[src/rtl/pipeline_stall_controller_pkg.sv]
// ---------------------------------------------------------------------------
// pipeline_stall_controller_pkg
// Shared types and constants for the RV32IM pipeline stall/flush sequencer.
//   state_e               : sequencer state (RUN / MD_WAIT)
//   MD_MAX_CYCLES_DEFAULT : default MUL/DIV watchdog limit in cycles
//   CNT_W_DEFAULT         : default width of the performance counters
//   CNT_ALL_ONES          : saturation value of a default-width counter
// Optional feature macro used by the top: PIPELINE_STALL_COUNTERS_EN
// ---------------------------------------------------------------------------
package pipeline_stall_controller_pkg;

  typedef enum logic {
    RUN     = 1'b0,
    MD_WAIT = 1'b1
  } state_e;

  localparam int MD_MAX_CYCLES_DEFAULT = 40;
  localparam int CNT_W_DEFAULT         = 32;
  localparam logic [CNT_W_DEFAULT-1:0] CNT_ALL_ONES = '1;

endpackage

[src/rtl/pipeline_sat_counter.sv]
// ---------------------------------------------------------------------------
// pipeline_sat_counter
// Saturating up-counter used for the pipeline performance counters.
// Ports:
//   clock_i : clock, rising edge
//   reset_i : asynchronous active-high reset, clears the count
//   inc_i   : increment request for this cycle
//   count_o : current count, sticks at all-ones once reached
// ---------------------------------------------------------------------------
module pipeline_sat_counter
  import pipeline_stall_controller_pkg::*;
#(
  parameter int WIDTH = CNT_W_DEFAULT
) (
  input  logic             clock_i,
  input  logic             reset_i,
  input  logic             inc_i,
  output logic [WIDTH-1:0] count_o
);

  localparam logic [WIDTH-1:0] MAX_VAL = {WIDTH{1'b1}};

  logic [WIDTH-1:0] count_q, count_d;

  // Count register; cleared asynchronously so it reads zero during reset.
  always_ff @(posedge clock_i or posedge reset_i) begin
    if (reset_i) begin
      count_q <= '0;
    end else begin
      count_q <= count_d;
    end
  end

  // Increment only below the ceiling so the value parks at all-ones.
  always_comb begin
    count_d = count_q;
    if (inc_i && (count_q != MAX_VAL)) begin
      count_d = count_q + WIDTH'(1);
    end
  end

  assign count_o = count_q;

endmodule

[src/rtl/pipeline_stall_controller.sv]
// ---------------------------------------------------------------------------
// pipeline_stall_controller
// Central sequencer for the 5-stage pipeline register enables and flushes.
// Merges data-memory busy, the multi-cycle MUL/DIV handshake, taken
// branches from EX and ID-stage load-use hazards (in that priority order).
// Ports:
//   CLK, RESET              : clock (rising edge), async active-high reset
//   LU_HAZARD               : load-use hazard between ID and EX
//   BRANCH_TAKEN_EX         : EX instruction redirects the PC
//   MD_REQ_EX / MD_DONE     : MUL/DIV request in EX / one-cycle result valid
//   DMEM_BUSY               : data memory stalls the MEM stage
//   *_EN / *_FLUSH          : pipeline register load enables / bubble inserts
//   MD_GO                   : one-cycle start pulse to the MUL/DIV unit
//   MD_ERR                  : sticky MUL/DIV watchdog timeout
//   STALL_CYCLES/FLUSH_COUNT: performance counters
// Macro PIPELINE_STALL_COUNTERS_EN builds the counters; otherwise both
// counter outputs are tied to zero.
// ---------------------------------------------------------------------------
module pipeline_stall_controller
  import pipeline_stall_controller_pkg::*;
#(
  parameter int MD_MAX_CYCLES = MD_MAX_CYCLES_DEFAULT,
  parameter int CNT_W         = CNT_W_DEFAULT
) (
  input  logic             CLK,
  input  logic             RESET,
  input  logic             LU_HAZARD,
  input  logic             BRANCH_TAKEN_EX,
  input  logic             MD_REQ_EX,
  input  logic             MD_DONE,
  input  logic             DMEM_BUSY,
  output logic             PC_EN,
  output logic             IF_ID_EN,
  output logic             ID_EX_EN,
  output logic             EX_MEM_EN,
  output logic             MEM_WB_EN,
  output logic             IF_ID_FLUSH,
  output logic             ID_EX_FLUSH,
  output logic             EX_MEM_FLUSH,
  output logic             MD_GO,
  output logic             MD_ERR,
  output logic [CNT_W-1:0] STALL_CYCLES,
  output logic [CNT_W-1:0] FLUSH_COUNT
);

  localparam int              WD_W     = $clog2(MD_MAX_CYCLES) + 1;
  localparam logic [WD_W-1:0] WD_LIMIT = WD_W'(MD_MAX_CYCLES - 1);

  state_e          state_q, state_d;
  logic [WD_W-1:0] wdCount_q, wdCount_d;
  logic            mdErr_q, mdErr_d;
  logic [WD_W-1:0] wdInc;
  logic            wdExpired;

  // The watchdog saturates, and ">=" keeps the timeout pending if memory
  // was busy on the exact cycle the limit was reached.
  assign wdInc     = (&wdCount_q) ? wdCount_q : wdCount_q + WD_W'(1);
  assign wdExpired = (wdCount_q >= WD_LIMIT);

  // State, watchdog and sticky error registers.
  always_ff @(posedge CLK or posedge RESET) begin
    if (RESET) begin
      state_q   <= RUN;
      wdCount_q <= '0;
      mdErr_q   <= 1'b0;
    end else begin
      state_q   <= state_d;
      wdCount_q <= wdCount_d;
      mdErr_q   <= mdErr_d;
    end
  end

  // Next-state and pipeline controls. Defaults describe free flow; each
  // branch below overrides only what its stall or flush source needs.
  always_comb begin
    state_d      = state_q;
    wdCount_d    = wdCount_q;
    mdErr_d      = mdErr_q;
    PC_EN        = 1'b1;
    IF_ID_EN     = 1'b1;
    ID_EX_EN     = 1'b1;
    EX_MEM_EN    = 1'b1;
    MEM_WB_EN    = 1'b1;
    IF_ID_FLUSH  = 1'b0;
    ID_EX_FLUSH  = 1'b0;
    EX_MEM_FLUSH = 1'b0;
    MD_GO        = 1'b0;

    if (RESET) begin
      PC_EN        = 1'b0;
      IF_ID_EN     = 1'b0;
      ID_EX_EN     = 1'b0;
      EX_MEM_EN    = 1'b0;
      MEM_WB_EN    = 1'b0;
      IF_ID_FLUSH  = 1'b1;
      ID_EX_FLUSH  = 1'b1;
      EX_MEM_FLUSH = 1'b1;
    end else if (DMEM_BUSY) begin
      // Full freeze; a MUL/DIV completion is still taken so it is not lost.
      PC_EN     = 1'b0;
      IF_ID_EN  = 1'b0;
      ID_EX_EN  = 1'b0;
      EX_MEM_EN = 1'b0;
      MEM_WB_EN = 1'b0;
      if (state_q == MD_WAIT) begin
        wdCount_d = wdInc;
        if (MD_DONE) begin
          state_d = RUN;
        end
      end
    end else begin
      unique case (state_q)
        MD_WAIT: begin
          if (MD_DONE || wdExpired) begin
            state_d = RUN;
            if (!MD_DONE) begin
              mdErr_d = 1'b1;
            end
          end else begin
            // Front end holds; EX/MEM takes bubbles so older work drains.
            PC_EN        = 1'b0;
            IF_ID_EN     = 1'b0;
            ID_EX_EN     = 1'b0;
            EX_MEM_FLUSH = 1'b1;
            wdCount_d    = wdInc;
          end
        end
        default: begin
          if (MD_REQ_EX) begin
            MD_GO     = 1'b1;
            PC_EN     = 1'b0;
            IF_ID_EN  = 1'b0;
            ID_EX_EN  = 1'b0;
            EX_MEM_EN = 1'b0;
            state_d   = MD_WAIT;
            wdCount_d = '0;
          end else if (BRANCH_TAKEN_EX) begin
            // The ID instruction is squashed, so any load-use hazard is moot.
            IF_ID_FLUSH = 1'b1;
            ID_EX_FLUSH = 1'b1;
          end else if (LU_HAZARD) begin
            PC_EN       = 1'b0;
            IF_ID_EN    = 1'b0;
            ID_EX_FLUSH = 1'b1;
          end
        end
      endcase
    end
  end

  assign MD_ERR = mdErr_q;

`ifdef PIPELINE_STALL_COUNTERS_EN
  logic stallInc, flushInc;

  assign stallInc = ~PC_EN & ~RESET;
  assign flushInc = (IF_ID_FLUSH | ID_EX_FLUSH) & ~RESET;

  pipeline_sat_counter #(.WIDTH(CNT_W)) uStallCounter (
    .clock_i (CLK),
    .reset_i (RESET),
    .inc_i   (stallInc),
    .count_o (STALL_CYCLES)
  );

  pipeline_sat_counter #(.WIDTH(CNT_W)) uFlushCounter (
    .clock_i (CLK),
    .reset_i (RESET),
    .inc_i   (flushInc),
    .count_o (FLUSH_COUNT)
  );
`else
  assign STALL_CYCLES = '0;
  assign FLUSH_COUNT  = '0;
`endif

endmodule

[config.mk]
export PLATFORM = ihp-sg13g2
export DESIGN_NAME = pipeline_stall_controller
export DESIGN_NICKNAME = d
export VERILOG_FILES = /design/src/rtl/pipeline_stall_controller_pkg.sv /design/src/rtl/pipeline_sat_counter.sv /design/src/rtl/pipeline_stall_controller.sv
export SDC_FILE = /design/constraint.sdc
export NUM_CORES = 1
export LEC_CHECK = 0
export BUFFER_PORTS_ARGS = -buffer_cell sg13g2_buf_2
export CAP_MARGIN = 10
export CORE_AREA = 24 24 87 90
export DETAILED_ROUTE_END_ITERATION = 7
export DIE_AREA = 0 0 111 114
export PLACE_DENSITY_LB_ADDON = 0.2
export SLEW_MARGIN = 20
export SYNTH_ARGS = -nofsm -noshare
export SYNTH_HDL_FRONTEND = slang
export SYNTH_SLANG_ARGS = --single-unit
export TNS_END_PERCENT = 5
[constraint.sdc]
create_clock -name CLK -period 1.8 [get_ports CLK]
set_input_delay 0.09 -clock CLK [delete_from_list [all_inputs] [get_ports CLK]]
set_output_delay 0.09 -clock CLK [all_outputs]
set_load 0.02 [all_outputs]
[ihp-sg13g2_excerpts/config.mk]
# Some lines of ihp-sg13g2/config.mk
# The design's config.mk overrides what is set with ?=.
export DONT_USE_CELLS += \
sg13g2_lgcp_1 \
sg13g2_sighold \
sg13g2_slgcp_1 \
sg13g2_dfrbp_2
export CORE_MARGIN ?= 17.5
export PLACE_DENSITY ?= 0.65
export MIN_ROUTING_LAYER    ?= Metal2
export MAX_ROUTING_LAYER    ?= Metal5
[ihp-sg13g2_excerpts/tech.lef]
# Some lines of ihp-sg13g2/lef/sg13g2_tech.lef
LAYER Metal1
  TYPE ROUTING ;
  DIRECTION HORIZONTAL ;
  PITCH 0.42 ;
  WIDTH 0.16 ;
END Metal1
LAYER Metal2
  TYPE ROUTING ;
  DIRECTION VERTICAL ;
  PITCH 0.48 ;
  WIDTH 0.20 ;
END Metal2
LAYER Metal3
  TYPE ROUTING ;
  DIRECTION HORIZONTAL ;
  PITCH 0.42 ;
  WIDTH 0.20 ;
END Metal3
LAYER Metal4
  TYPE ROUTING ;
  DIRECTION VERTICAL ;
  PITCH 0.48 ;
  WIDTH 0.20 ;
END Metal4
LAYER Metal5
  TYPE ROUTING ;
  DIRECTION HORIZONTAL ;
  PITCH 0.42 ;
  WIDTH 0.20 ;
END Metal5
# Some lines of ihp-sg13g2/lef/sg13g2_stdcell.lef
SITE CoreSite
  CLASS CORE ;
  SIZE 0.48 BY 3.78 ;
END CoreSite
[ihp-sg13g2_excerpts/setRC.tcl]
# Some lines of ihp-sg13g2/setRC.tcl
# Resistance in kohm and capacitance in pF, per um of wire. Final timing uses extracted values instead.
set_layer_rc -layer Metal2 -resistance 2.53519E-03 -capacitance 1.69121E-04
set_layer_rc -layer Metal3 -resistance 1.54329E-03 -capacitance 1.82832E-04
set_layer_rc -layer Metal4 -resistance 6.31424E-04 -capacitance 1.66454E-04
set_layer_rc -layer Metal5 -resistance 6.84051E-04 -capacitance 8.57431E-05
set_wire_rc -signal -resistance 2.07259E-03 -capacitance 1.73072E-04
set_wire_rc -clock -resistance 2.48603E-03 -capacitance 1.44812E-04
[ihp-sg13g2_excerpts/cells.lib]
/* Parts of the Liberty data used for synthesis and timing (excerpt, values as in the source). It
   holds, for a selection of cell families, the type with the most instances after synthesis (run
   1). It also covers part of the worst setup path after layout (run 1). Delay tables are given for
   some arcs of that path, cut to the rows and columns near its slews and loads. Of an arc's
   conditions, only those that set its delay on the path are kept. Everything else is left out. */
/* ihp-sg13g2/lib/sg13g2_stdcell_typ_1p20V_25C.lib */
library (sg13g2_stdcell_typ_1p20V_25C) {
  delay_model : table_lookup;
  capacitive_load_unit (1,pf);
  leakage_power_unit : "1pW";
  time_unit : "1ns";
  voltage_unit : "1V";
  input_threshold_pct_fall : 50;
  input_threshold_pct_rise : 50;
  nom_temperature : 25;
  nom_voltage : 1.2;
  output_threshold_pct_fall : 50;
  output_threshold_pct_rise : 50;
  slew_lower_threshold_pct_fall : 20;
  slew_lower_threshold_pct_rise : 20;
  slew_upper_threshold_pct_fall : 80;
  slew_upper_threshold_pct_rise : 80;
  operating_conditions (sg13g2_stdcell_typ_1p20V_25C) {
    process : 1;
    temperature : 25;
    voltage : 1.2;
  }
  lu_table_template (TIMING_DELAY_7x7ds1) {
    variable_1 : input_net_transition;
    variable_2 : total_output_net_capacitance;
  }
  cell (sg13g2_a221oi_1) {
    area : 14.5152;
    pin (Y) {
      direction : "output";
      function : "!((A1*A2)+(B1*B2)+C1)";
      max_capacitance : 0.3;
      timing () {
        related_pin : "B1";
        timing_sense : negative_unate;
        timing_type : combinational;
        when : "(A1 * !A2 * B2 * !C1)";
        cell_rise (TIMING_DELAY_7x7ds1) {
          index_1 ("0.0966, 0.174, 0.3294");
          index_2 ("0.0234, 0.039");
          values ( \
            "0.32595, 0.464102", \
            "0.351917, 0.490416", \
            "0.40228, 0.54362" \
          );
        }
      }
    }
    pin (A1) {
      direction : "input";
      capacitance : 0.00296655;
    }
    pin (A2) {
      direction : "input";
      capacitance : 0.00300247;
    }
    pin (B1) {
      direction : "input";
      capacitance : 0.00292453;
    }
    pin (B2) {
      direction : "input";
      capacitance : 0.00302059;
    }
    pin (C1) {
      direction : "input";
      capacitance : 0.0028559;
    }
  }
  cell (sg13g2_buf_1) {
    area : 7.2576;
    cell_leakage_power : 110.317;
    pin (X) {
      direction : "output";
      function : "A";
      max_capacitance : 0.3;
    }
    pin (A) {
      direction : "input";
      capacitance : 0.00226339;
    }
  }
  cell (sg13g2_buf_2) {
    area : 9.072;
    pin (X) {
      direction : "output";
      function : "A";
      max_capacitance : 0.6;
      timing () {
        related_pin : "A";
        timing_sense : positive_unate;
        timing_type : combinational;
        cell_rise (TIMING_DELAY_7x7ds1) {
          index_1 ("0.0186, 0.0966, 0.174");
          index_2 ("0.001, 0.0468");
          values ( \
            "0.0560683, 0.126202", \
            "0.0935084, 0.164723", \
            "0.117733, 0.190429" \
          );
        }
      }
    }
    pin (A) {
      direction : "input";
      capacitance : 0.00261926;
    }
  }
  cell (sg13g2_dfrbpq_1) {
    area : 48.9888;
    cell_leakage_power : 510.516;
    pin (Q) {
      direction : "output";
      function : "IQ";
      max_capacitance : 0.3;
      timing () {
        related_pin : "CLK";
        timing_sense : non_unate;
        timing_type : rising_edge;
        cell_rise (TIMING_DELAY_7x7ds1) {
          index_1 ("0.0186, 0.0966");
          index_2 ("0.0234, 0.039, 0.0648");
          values ( \
            "0.221556, 0.264872, 0.336742", \
            "0.259702, 0.303134, 0.374646" \
          );
        }
      }
    }
    pin (CLK) {
      direction : "input";
      capacitance : 0.00276968;
    }
    pin (D) {
      direction : "input";
      capacitance : 0.00141962;
    }
    pin (RESET_B) {
      direction : "input";
      capacitance : 0.00508666;
    }
    ff (IQ,IQN) {
      clear : "RESET_B'";
      clocked_on : "CLK";
      next_state : "D";
    }
  }
  cell (sg13g2_inv_1) {
    area : 5.4432;
    cell_leakage_power : 63.0032;
    pin (Y) {
      direction : "output";
      function : "!(A)";
      max_capacitance : 0.3;
    }
    pin (A) {
      direction : "input";
      capacitance : 0.00286745;
    }
  }
  cell (sg13g2_nand3_1) {
    area : 9.072;
    pin (Y) {
      direction : "output";
      function : "!(A*B*C)";
      max_capacitance : 0.3;
      timing () {
        related_pin : "A";
        timing_sense : negative_unate;
        timing_type : combinational;
        cell_fall (TIMING_DELAY_7x7ds1) {
          index_1 ("0.0966, 0.174, 0.3294");
          index_2 ("0.001, 0.0234");
          values ( \
            "0.0694206, 0.217081", \
            "0.0856332, 0.252329", \
            "0.108146, 0.311207" \
          );
        }
      }
    }
    pin (A) {
      direction : "input";
      capacitance : 0.00287977;
    }
    pin (B) {
      direction : "input";
      capacitance : 0.00300949;
    }
    pin (C) {
      direction : "input";
      capacitance : 0.00297917;
    }
  }
  cell (sg13g2_nor2_1) {
    area : 7.2576;
    cell_leakage_power : 82.9235;
    pin (Y) {
      direction : "output";
      function : "!(A+B)";
      max_capacitance : 0.3;
      timing () {
        related_pin : "A";
        timing_sense : negative_unate;
        timing_type : combinational;
        cell_fall (TIMING_DELAY_7x7ds1) {
          index_1 ("0.3294, 0.6408, 1.263");
          index_2 ("0.001, 0.0234, 0.039");
          values ( \
            "0.0866908, 0.21205, 0.267323", \
            "0.113926, 0.290583, 0.365769", \
            "0.148626, 0.400171, 0.507214" \
          );
        }
      }
    }
    pin (A) {
      direction : "input";
      capacitance : 0.00304068;
    }
    pin (B) {
      direction : "input";
      capacitance : 0.00291906;
    }
  }
}
=== Yosys cells after proc, flatten, opt, wreduce, memory -nomap -nowiden ===
Cells that the tools add are included.

* Register bits after elaboration: 9
* Output and inout bits: 74
* Bits in read-only memories: 0
* Latch bits: 0
* Memory bits (writable): 0
* Input port bits: 7
* Memories: 0
* Word-level logic and storage cells: 60

* Bitwise gates (word level): 3
* Muxes and demuxes: 45
* Add/subtract/negate cells: 1
* $lt $le $gt $ge: 1
* Reduce and logical (&&, ||, !) cells: 5
* Equal/unequal tests: 2
* $mul: 0
* Div/mod/pow operators: 0
* Shift operators: 0

{| class="wikitable"
|+ Operator list
! cell !! number
|-
| $mux W7 || 6
|-
| $mux W1 || 39
|-
| $add A7 B1 Y7 const B || 1
|-
| $ge A7 B6 Y1 const B || 1
|-
| $reduce_and A7 Y1 || 1
|-
| $reduce_and A5 Y1 || 1
|-
| $reduce_and A4 Y1 || 1
|-
| $ne A3 B3 Y1 const B || 1
|-
| $not A1 Y1 || 3
|-
| $ne A2 B1 Y1 const B || 1
|-
| $reduce_bool A2 Y1 || 1
|-
| $logic_or A1 B1 Y1 || 1
|}

=== Logic depth before layout (Yosys ltp) ===
Gate-level depths: netlist (run 1).

* Depth after elaboration: 6
* Depth in mapped cells: 5

=== Worst setup path before layout (run 1) ===
No wires, ideal clock.

* Path kind: input-to-output
* Start point: in RESET
* End point: out PC_EN
* Path buffers: 2
* Path slack: 0.778 ns
* Data required time: 1.710 ns
* Cell stages on the path: 5
* Arrival time: 0.932 ns
* Cell sequence: buf_1 -> nor2_1 -> nand2_1 -> o21ai_1 -> buf_1

* Longest elaborated chain between the ends: 1

{| class="wikitable"
|+ RTL lines
! item !! RTL line !! text
|-
| from (decl) || pipeline_stall_controller.sv:26 || <nowiki>input logic RESET,</nowiki>
|-
| $mux W1 || - ||
|-
| to (decl) || pipeline_stall_controller.sv:32 || <nowiki>output logic PC_EN,</nowiki>
|}

No other way between the ends.

=== Worst setup path after layout (run 1) ===
* Start point: reg wdCount_q[0]
* End point: out ID_EX_EN

* Longest elaborated chain between the ends: 6

{| class="wikitable"
|+ RTL lines
! item !! RTL line !! text
|-
| from (decl) || pipeline_stall_controller.sv:50 || <nowiki>logic [WD_W-1:0] wdCount_q, wdCount_d;</nowiki>
|-
| from (signal assigned) || pipeline_stall_controller.sv:68 || <nowiki>wdCount_q <= wdCount_d;</nowiki>
|-
| $ge A7 B6 Y1 || pipeline_stall_controller.sv:58 || <nowiki>assign wdExpired = (wdCount_q >= WD_LIMIT);</nowiki>
|-
| $logic_or A1 B1 Y1 || pipeline_stall_controller.sv:114 || <nowiki>if (MD_DONE || wdExpired) begin</nowiki>
|-
| $mux W1 || pipeline_stall_controller.sv:114 ||
|-
| $mux W1 || pipeline_stall_controller.sv:112 || <nowiki>unique case (state_q)</nowiki>
|-
| $mux W1 || pipeline_stall_controller.sv:98 || <nowiki>end else if (DMEM_BUSY) begin</nowiki>
|-
| $mux W1 || pipeline_stall_controller.sv:89 || <nowiki>if (RESET) begin</nowiki>
|-
| to (decl) || pipeline_stall_controller.sv:34 || <nowiki>output logic ID_EX_EN,</nowiki>
|}

No other way between the ends.

=== Use of the excerpt's cells after synthesis (run 1) ===
{| class="wikitable"
|+ Cells by type
! cell type !! number !! total area (µm²)
|-
| buf_1 || 66 || 479.0
|-
| inv_1 || 10 || 54.4
|-
| dfrbpq_1 || 9 || 440.9
|-
| nor2_1 || 9 || 65.3
|-
| nand3_1 || 3 || 27.2
|-
| a221oi_1 || 2 || 29.0
|-
| other types (20) || 52 || 546.0
|-
| all cells || 151 || 1641.9
|}

=== Worst setup path after layout (run 1), arc by arc ===
Loads are pin plus wire capacitance. Wire resistance can move a delay away from a plain table lookup.

* Path kind: reg-to-output
* Clock arrival at the launching flip-flop: 0.1521 ns

{| class="wikitable"
|+ Arcs
! cell type !! pins !! edges !! wire delay to the input (ns) !! input slew (ns) !! fanout !! output load (pF) !! cell delay (ns)
|-
| dfrbpq_1 || CLK to Q || rise to rise || 0.0000 || 0.0518 || 6 || 0.0238 || 0.2386
|-
| nand3_1 || A to Y || rise to fall || 0.0002 || 0.1025 || 5 || 0.0220 || 0.2104
|-
| a221oi_1 || B1 to Y || fall to rise || 0.0002 || 0.2050 || 6 || 0.0259 || 0.3843
|-
| nor2_1 || A to Y || rise to fall || 0.0004 || 0.3758 || 1 || 0.0037 || 0.1069
|-
| nor2_1 || B to Y || fall to rise || 0.0000 || 0.0774 || 1 || 0.0047 || 0.0760
|-
| buf_2 || A to X || rise to rise || 0.0000 || 0.0656 || 1 || 0.0238 || 0.1137
|}

* Arrival time: 1.2834 ns
* Data required time: 1.7100 ns
* Path slack: 0.4266 ns

==> results by group, run 1 <==
Logic synthesis
  • Cell area after synthesis: 0.00164 mm²
  • Yosys warns: 1
  • Mapped Avg Cell Area: 10.9 µm²
  • Seq/Total Area, Yosys: 0.269
  • Library cells used by synthesis: 26
  • Synthesized instance count: ~150
  • Number of synthesized register bits: 9

Pwr
  • Power per cell area: 387 mW/mm²
  • Switch Pwr: about 240 µW
  • Leakage: 0.126 µW
  • Flop pwr share: 0.567
  • Cell internal pwr: approximately 470 µW
  • Sw frac: 0.336
  • Logic pwr share: 0.326
  • Clk network pwr share: 0.107
  • Maximum VDD drop: approximately 1400 µV
  • Tot Pwr: ~700 µW

Routing
  • Total number of vias: slightly above 800
  • DRT Pass-1 Iters: 4
  • Drc violations: 0
  • Initial DRC Count: 100
  • DRT antenna net count: 0
  • WL per Instance: about 26 µm
  • Metal2 wire length: between 1.5 and 2 mm
  • DR WL Metal4: approximately 110 µm
  • Post-DR vias/cell: about 4.8
  • Metal3 WL: approximately 2.4 mm
  • Total Wirelength: 4.35 mm

Finish
  • Inserted Diodes: 0
  • Fin util: 0.477
  • Share of layout cells above drive strength 1: 0.124
  • Most common cell after layout, fill and taps aside: tielo
  • Most frequent cells in the layout: tielo, buf_2, inv_1
  • Post-layout nets: around 180
  • Layout area overhead: 10.4%

Setup path
  • Worst path slowest cell: a221oi_1
  • CP Class: reg -> out
  • Maximum single-stage delay on the critical path: 380 ps
  • Worst-path cell chain: nand3_1 -> a221oi_1 -> nor2_1 -> nor2_1 -> buf_2
  • Most used cell, CP: nor2_1
  • Critical path required time: approximately 1700 ps
  • Worst Path Max Fanout: 6
  • CP Data Arrival Time: between 1000 and 1500 ps
  • Crit path launch type: flip-flop
  • Kind of capture point of the worst setup path: output port

Timing
  • Post-route setup TNS: 0 ps
  • Final Hold Fails: 0
  • Final Cycle Share: 0.763
  • Max Freq: roughly 0.73 GHz
  • Slew margin rel.: 0.850
  • Final Setup Violations: 0
  • Fin. max-slew vios: 0
  • Worst slew pin tran: approximately 380 ps
  • Hold Slack: around 180 ps
  • Skew final: ~1.1 ps
  • Min Tclk post-route: 1370 ps
  • Max-fanout violation count: 0
  • RSZ-0062 raised after global routing: false

Clock network
  • H-Tree Level Count: 1
  • CTS root buf: buf_2
  • CTS Hold Buffers Added: 0
  • CTS Buffer Depth: 2
  • CTS tree: done
  • CTS buffer count: 3
  • Post-CTS Setup Repair Bufs: 0
  • Clock Latency Late Sink: ~150 ps
  • CTS resizes: 0
  • Clock sinks: 9
  • Worst-path clk slew: 50 ps

Status
  • Status: finished, final reports clean

Die
  • Chip height: ~110 µm
  • IO Pins: 81
  • Well-Tap Cells: 0
  • Site Rows: 16
  • Chip Width: 111 µm
  • Core Region: ~0.0038 mm²
  • Initial cell density of the core: 0.432
  • Total Die Area: around 0.013 mm²

Global route
  • Metal3 usage: 0.0918
  • GR Layer Usage Metal4: 0
  • Largest net degree at the start of global routing: 9
  • Total track usage: 0.0477
  • Metal2 GRT Util: 0.0991
  • GRT Max-Usage Layer: Metal2
  • Initial antenna violation count: 0
  • Gr ovfl total: 0
  • First-pass GRT wire length: 6.33 mm
  • Vias in the first global route: 877

Run
  • Max-cap violations: 0

Place
  • Buffers added on ports: 16
  • GP Congestion: around 0.59
  • Detailed placement HPWL: between 3 and 4 mm

Min path
  • Hold crit path type: in -> reg
[flip-flops by register name, indices dropped and copies added, names as in the netlist]
signal	flops
MD_ERR	1
wdCount_q	7
state_q	1
[cell type report]
| type | count | area [µm²] |
|---|---|---|
| inverter | 10 | 54.4 |
| tie | 64 | 464 |
| clock buffer | 3 | 27.2 |
| fill | 249 | 1990 |
| multi-input combinational | 65 | 660 |
| sequential | 9 | 441 |
| timing repair buffer | 18 | 160 |
| clock inverter | 1 | 5.44 |
[final timing paths]
check,from,end,slack [ps],cells after the start
worst min-delay path,MD_DONE,MD_ERR,180,4
worst max-delay path,wdCount_q[0],ID_EX_EN,430,5
min in group asynchronous,RESET,wdCount_q[1],210,2
max in group asynchronous,RESET,wdCount_q[5],1290,3
worst max register to register,wdCount_q[0],wdCount_q[0],550,4
worst min register to register,MD_ERR,MD_ERR,290,1
[Yosys cell counts]
library cell | n | area [µm²]
a21o_1 | 7 | 88.9
a21oi_1 | 7 | 63.5
a221oi_1 | 2 | 29.0
a22oi_1 | 4 | 43.4
and2_1 | 2 | 18.1
and3_1 | 1 | 12.7
and4_1 | 1 | 14.5
buf_1 | 66 | 479
dfrbpq_1 | 9 | 441
inv_1 | 10 | 54.4
mux2_1 | 1 | 18.1
nand2_1 | 5 | 36.3
nand2b_1 | 3 | 27.2
nand3_1 | 3 | 27.2
nand3b_1 | 3 | 38.1
nand4_1 | 1 | 10.9
nor2_1 | 9 | 65.3
nor2b_1 | 1 | 9.07
nor2b_2 | 1 | 12.7
nor3_1 | 1 | 9.07
nor4_1 | 3 | 32.7
o21ai_1 | 7 | 63.5
or2_1 | 1 | 9.07
or4_1 | 1 | 14.5
or4_2 | 1 | 16.3
tielo | 1 | 7.26
[routing by layer]
layer   up-vias  part of all wire
Metal1      418                 -
Metal2      365              0.42
Metal3       26              0.56
Metal4        0             0.026
Metal5        -                 0
[cell families (layout without fill, tap and decap cells)]
group / count (synthesis) / after routing / synth area share
other: 1 / 64 / 0.00442
buffers and inverters: 76 / 32 / 0.325
and+or+nand+nor: 37 / 37 / 0.215
DFF: 9 / 9 / 0.269
AOI/OAI and AO/OA: 27 / 27 / 0.176
muxes: 1 / 1 / 0.0111
[power groups by stage]
stage / registers [µW] / clock network (µW) / logic (µW)
floorplan: 396 / 0 / 193
global placement: 403 / 0 / 219
detailed placement: 404 / 0 / 219
CTS: 399 / 79.5 / 220
global route: 409 / 91.1 / 255
finish: 398 / 74.8 / 229
[worst max-delay path: cells and delay by family, from the launching register on]
| kind | cells | cell delay (ps) |
|---|---|---|
| compound gates | 1 | 380 |
| flops | 1 | 240 |
| buf+inv | 1 | 110 |
| simple gates | 3 | 400 |
[per-stage QoR]
step | worst slack, ps | cell area (µm²) | cells
global placement | 681 | 1780 | 166
finish | 427 | 1810 | 170
global route | 240 | 1810 | 170
detailed placement | 576 | 1780 | 166
CTS | 424 | 1810 | 170
floorplan | 778 | 2100 | 214
Power figures use the tool's default switching activity.
==> run 2: changes to the inputs <==
--- a/config.mk
+++ b/config.mk
@@ -7,9 +7,9 @@
 export LEC_CHECK = 0
 export BUFFER_PORTS_ARGS = -buffer_cell sg13g2_buf_2
 export CAP_MARGIN = 10
-export CORE_AREA = 24 24 87 90
+export CORE_MARGIN = 24
+export CORE_UTILIZATION = 42
 export DETAILED_ROUTE_END_ITERATION = 7
-export DIE_AREA = 0 0 111 114
 export PLACE_DENSITY_LB_ADDON = 0.2
 export SLEW_MARGIN = 20
 export SYNTH_ARGS = -nofsm -noshare
==> constraint.sdc (replaced) <==
create_clock -name CLK -period 1.4 [get_ports CLK]
set_input_delay 0.07 -clock CLK [delete_from_list [all_inputs] [get_ports CLK]]
set_output_delay 0.07 -clock CLK [all_outputs]
set_load 0.02 [all_outputs]
==> run 2 against run 1 <==
Count of clock-buffer cells in the layout did not move. First-iteration DRC count fell by 48%. Via count rose by 4.1%.
==> results by group, run 2 (synthesis results as in run 1) <==
Status
  • Status: finished, final reports clean (unchanged)

Die
  • IO Pins: 81 (unchanged)
  • Site Rows: 15 (was 16)
  • Chip height: 111 µm (was 114 µm)
  • Core Region: 0.00354 mm² (was 0.00380 mm²)
  • Well-Tap Cells: 0 (unchanged)
  • Chip Width: 111 µm (about the same)
  • Total Die Area: 0.0122 mm² (was 0.0127 mm²)
  • Initial cell density of the core: 0.464 (was 0.432)

Clock network
  • CTS Buffer Depth: 2 (unchanged)
  • CTS Hold Buffers Added: 0 (unchanged)
  • Clock Latency Late Sink: 160 ps (was 150 ps)
  • CTS resizes: 0 (unchanged)
  • Clock sinks: 9 (unchanged)
  • Post-CTS Setup Repair Bufs: 0 (unchanged)
  • Worst-path clk slew: 60 ps (was 50 ps)
  • CTS buffer count: 3 (unchanged)
  • CTS tree: done (unchanged)
  • H-Tree Level Count: 1 (unchanged)
  • CTS root buf: buf_2 (unchanged)

Routing
  • Metal2 wire length: 1.94 mm (was 1.82 mm)
  • Total number of vias: 842 (was 809)
  • Metal3 WL: 2.51 mm (was 2.42 mm)
  • DR WL Metal4: 79 µm (was 114 µm)
  • DRT Pass-1 Iters: 4 (unchanged)
  • Drc violations: 0 (unchanged)
  • Post-DR vias/cell: 4.87 (was 4.76)
  • WL per Instance: 26.2 µm (was 25.6 µm)
  • DRT antenna net count: 0 (unchanged)
  • Total Wirelength: 4.53 mm (was 4.35 mm)
  • Initial DRC Count: 52 (was 100)

Place
  • Placed Area: 0.00178 mm² (unchanged)
  • GP Congestion: 0.587 (was 0.588)
  • Buffers added on ports: 16 (unchanged)
  • Detailed placement HPWL: 3.98 mm (was 3.87 mm)

Finish
  • Share of layout cells above drive strength 1: 0.127 (was 0.124)
  • Most common cell after layout, fill and taps aside: tielo (unchanged)
  • Most frequent cells in the layout: tielo, buf_2, inv_1 (unchanged)
  • Max reg flops: 7 (unchanged)
  • Cell area after layout: 0.00184 mm² (was 0.00181 mm²)
  • Inserted Diodes: 0 (unchanged)
  • Reg with most FFs: wdCount_q (unchanged)
  • Post-layout nets: 181 (was 178)
  • Layout area overhead: 11.8% (was 10.4%)

Pwr
  • Maximum VDD drop: 4030 µV (was 1410 µV)
  • Logic pwr share: 0.327 (was 0.326)
  • Leakage: 0.111 µW (was 0.126 µW)
  • Switch Pwr: 315 µW (was 236 µW)
  • Clk network pwr share: 0.113 (was 0.107)
  • Power per cell area: 499 mW/mm² (was 387 mW/mm²)
  • Sw frac: 0.344 (was 0.336)
  • Cell internal pwr: 601 µW (was 466 µW)
  • Flop pwr share: 0.560 (was 0.567)

Min path
  • Hold path depth: 4 (unchanged)
  • Hold crit path type: in -> reg (unchanged)

Setup path
  • Kind of capture point of the worst setup path: output port (unchanged)
  • CP Data Arrival Time: 1190 ps (was 1280 ps)
  • Crit path launch type: flip-flop (unchanged)
  • FF-to-FF path depth: 6 (was 4)
  • Worst Path Max Fanout: 6 (unchanged)
  • Critical path required time: 1330 ps (was 1710 ps)
  • CP Class: reg -> out (unchanged)
  • Maximum single-stage delay on the critical path: 240 ps (was 380 ps)
  • Worst path slowest cell: dfrbpq_1 (was a221oi_1)
  • Worst-path cell chain: nand3_1 -> a221oi_1 -> buf_2 -> nor2_1 -> nor2_1 -> buf_2 (was nand3_1 -> a221oi_1 -> nor2_1 -> nor2_1 -> buf_2)

Timing
  • Final Cycle Share: 0.897
  • Slew margin rel.: 0.907 (was 0.850)
  • Skew final: 2.19 ps (was 1.06 ps)
  • Fin. max-slew vios: 0 (unchanged)
  • Post-route setup TNS: 0 ps (unchanged)
  • Min Tclk post-route: around 1300 ps
  • Max Freq: approximately 0.8 GHz
  • Final Hold Fails: 0 (unchanged)
  • RSZ-0062 raised after global routing: false (unchanged)
  • Worst slew pin tran: 232 ps (was 376 ps)
  • Max-fanout violation count: 0 (unchanged)
  • Final Setup Violations: 0 (unchanged)

Global route
  • First-pass GRT wire length: 6.47 mm (was 6.33 mm)
  • Largest net degree at the start of global routing: 9 (unchanged)
  • Vias in the first global route: 882 (was 877)
  • Total track usage: 0.0495 (was 0.0477)
  • Gr ovfl total: 0 (unchanged)
  • Initial antenna violation count: 0 (unchanged)

Run
  • Max-cap violations: 0 (unchanged)
==> run 2: cell types whose count changed in the layout (fill, tap and decap cells not counted), sizes merged <==
| cell | before | now |
|---|---|---|
| buf | 21 | 24 |
==> run 2: per-stage QoR <==
step	power (µW)	setup slack, ps	hold WS, ps	util	std cells
global route	974	40.2	167	0.519	173
global placement	799	296	272	0.503	166
CTS	900	72.4	152	0.512	170
finish	916	144	160	0.519	173
detailed placement	797	208	276	0.503	166
floorplan	757	397	212	-	214
==> run 2: cell type report <==
type	count	area (µm²)
clock buffers	3	27.2
clock inverters	1	5.44
fillers	220	1700
inverters	10	54.4
multi-input cells	65	660
flip-flops and latches	9	441
tie cells	64	464
repair buffers	21	183
==> run 2: routing by layer <==
metal   share of wire  track usage  up-vias
Metal4          0.017            0        0
Metal3           0.55       0.0966       25
Metal2           0.43        0.101      395
Metal1              -            -      422
Metal5              0            0        -
==> run 2: worst max-delay path, delay by kind of cell (launching register included) <==
kind	cells	cell delay, ps
AO/OA/AOI/OAI	1	220
flip-flops	1	240
AND/OR/NAND/NOR	3	310
buffers and inverters	2	250
==> run 2: power groups by stage <==
| stage | registers, µW | clock network (µW) | logic [µW] |
|---|---|---|---|
| detailed placement | 517 | 0 | 281 |
| finish | 513 | 104 | 299 |
| global route | 521 | 118 | 335 |
| CTS | 512 | 106 | 283 |
| floorplan | 510 | 0 | 248 |
| global placement | 515 | 0 | 284 |
==> run 2: worst paths after layout <==
| path | to | slack [ps] | from |
|---|---|---|---|
| setup reg to reg | wdCount_q[0] | 190 | wdCount_q[0] |
| max in group asynchronous | wdCount_q[5] | 880 | RESET |
| hold reg to reg | MD_ERR | 290 | MD_ERR |
| hold / removal | MD_ERR | 160 | MD_DONE |
| min in group asynchronous | wdCount_q[2] | 300 | RESET |
| setup / recovery | ID_EX_EN | 140 | wdCount_q[0] |
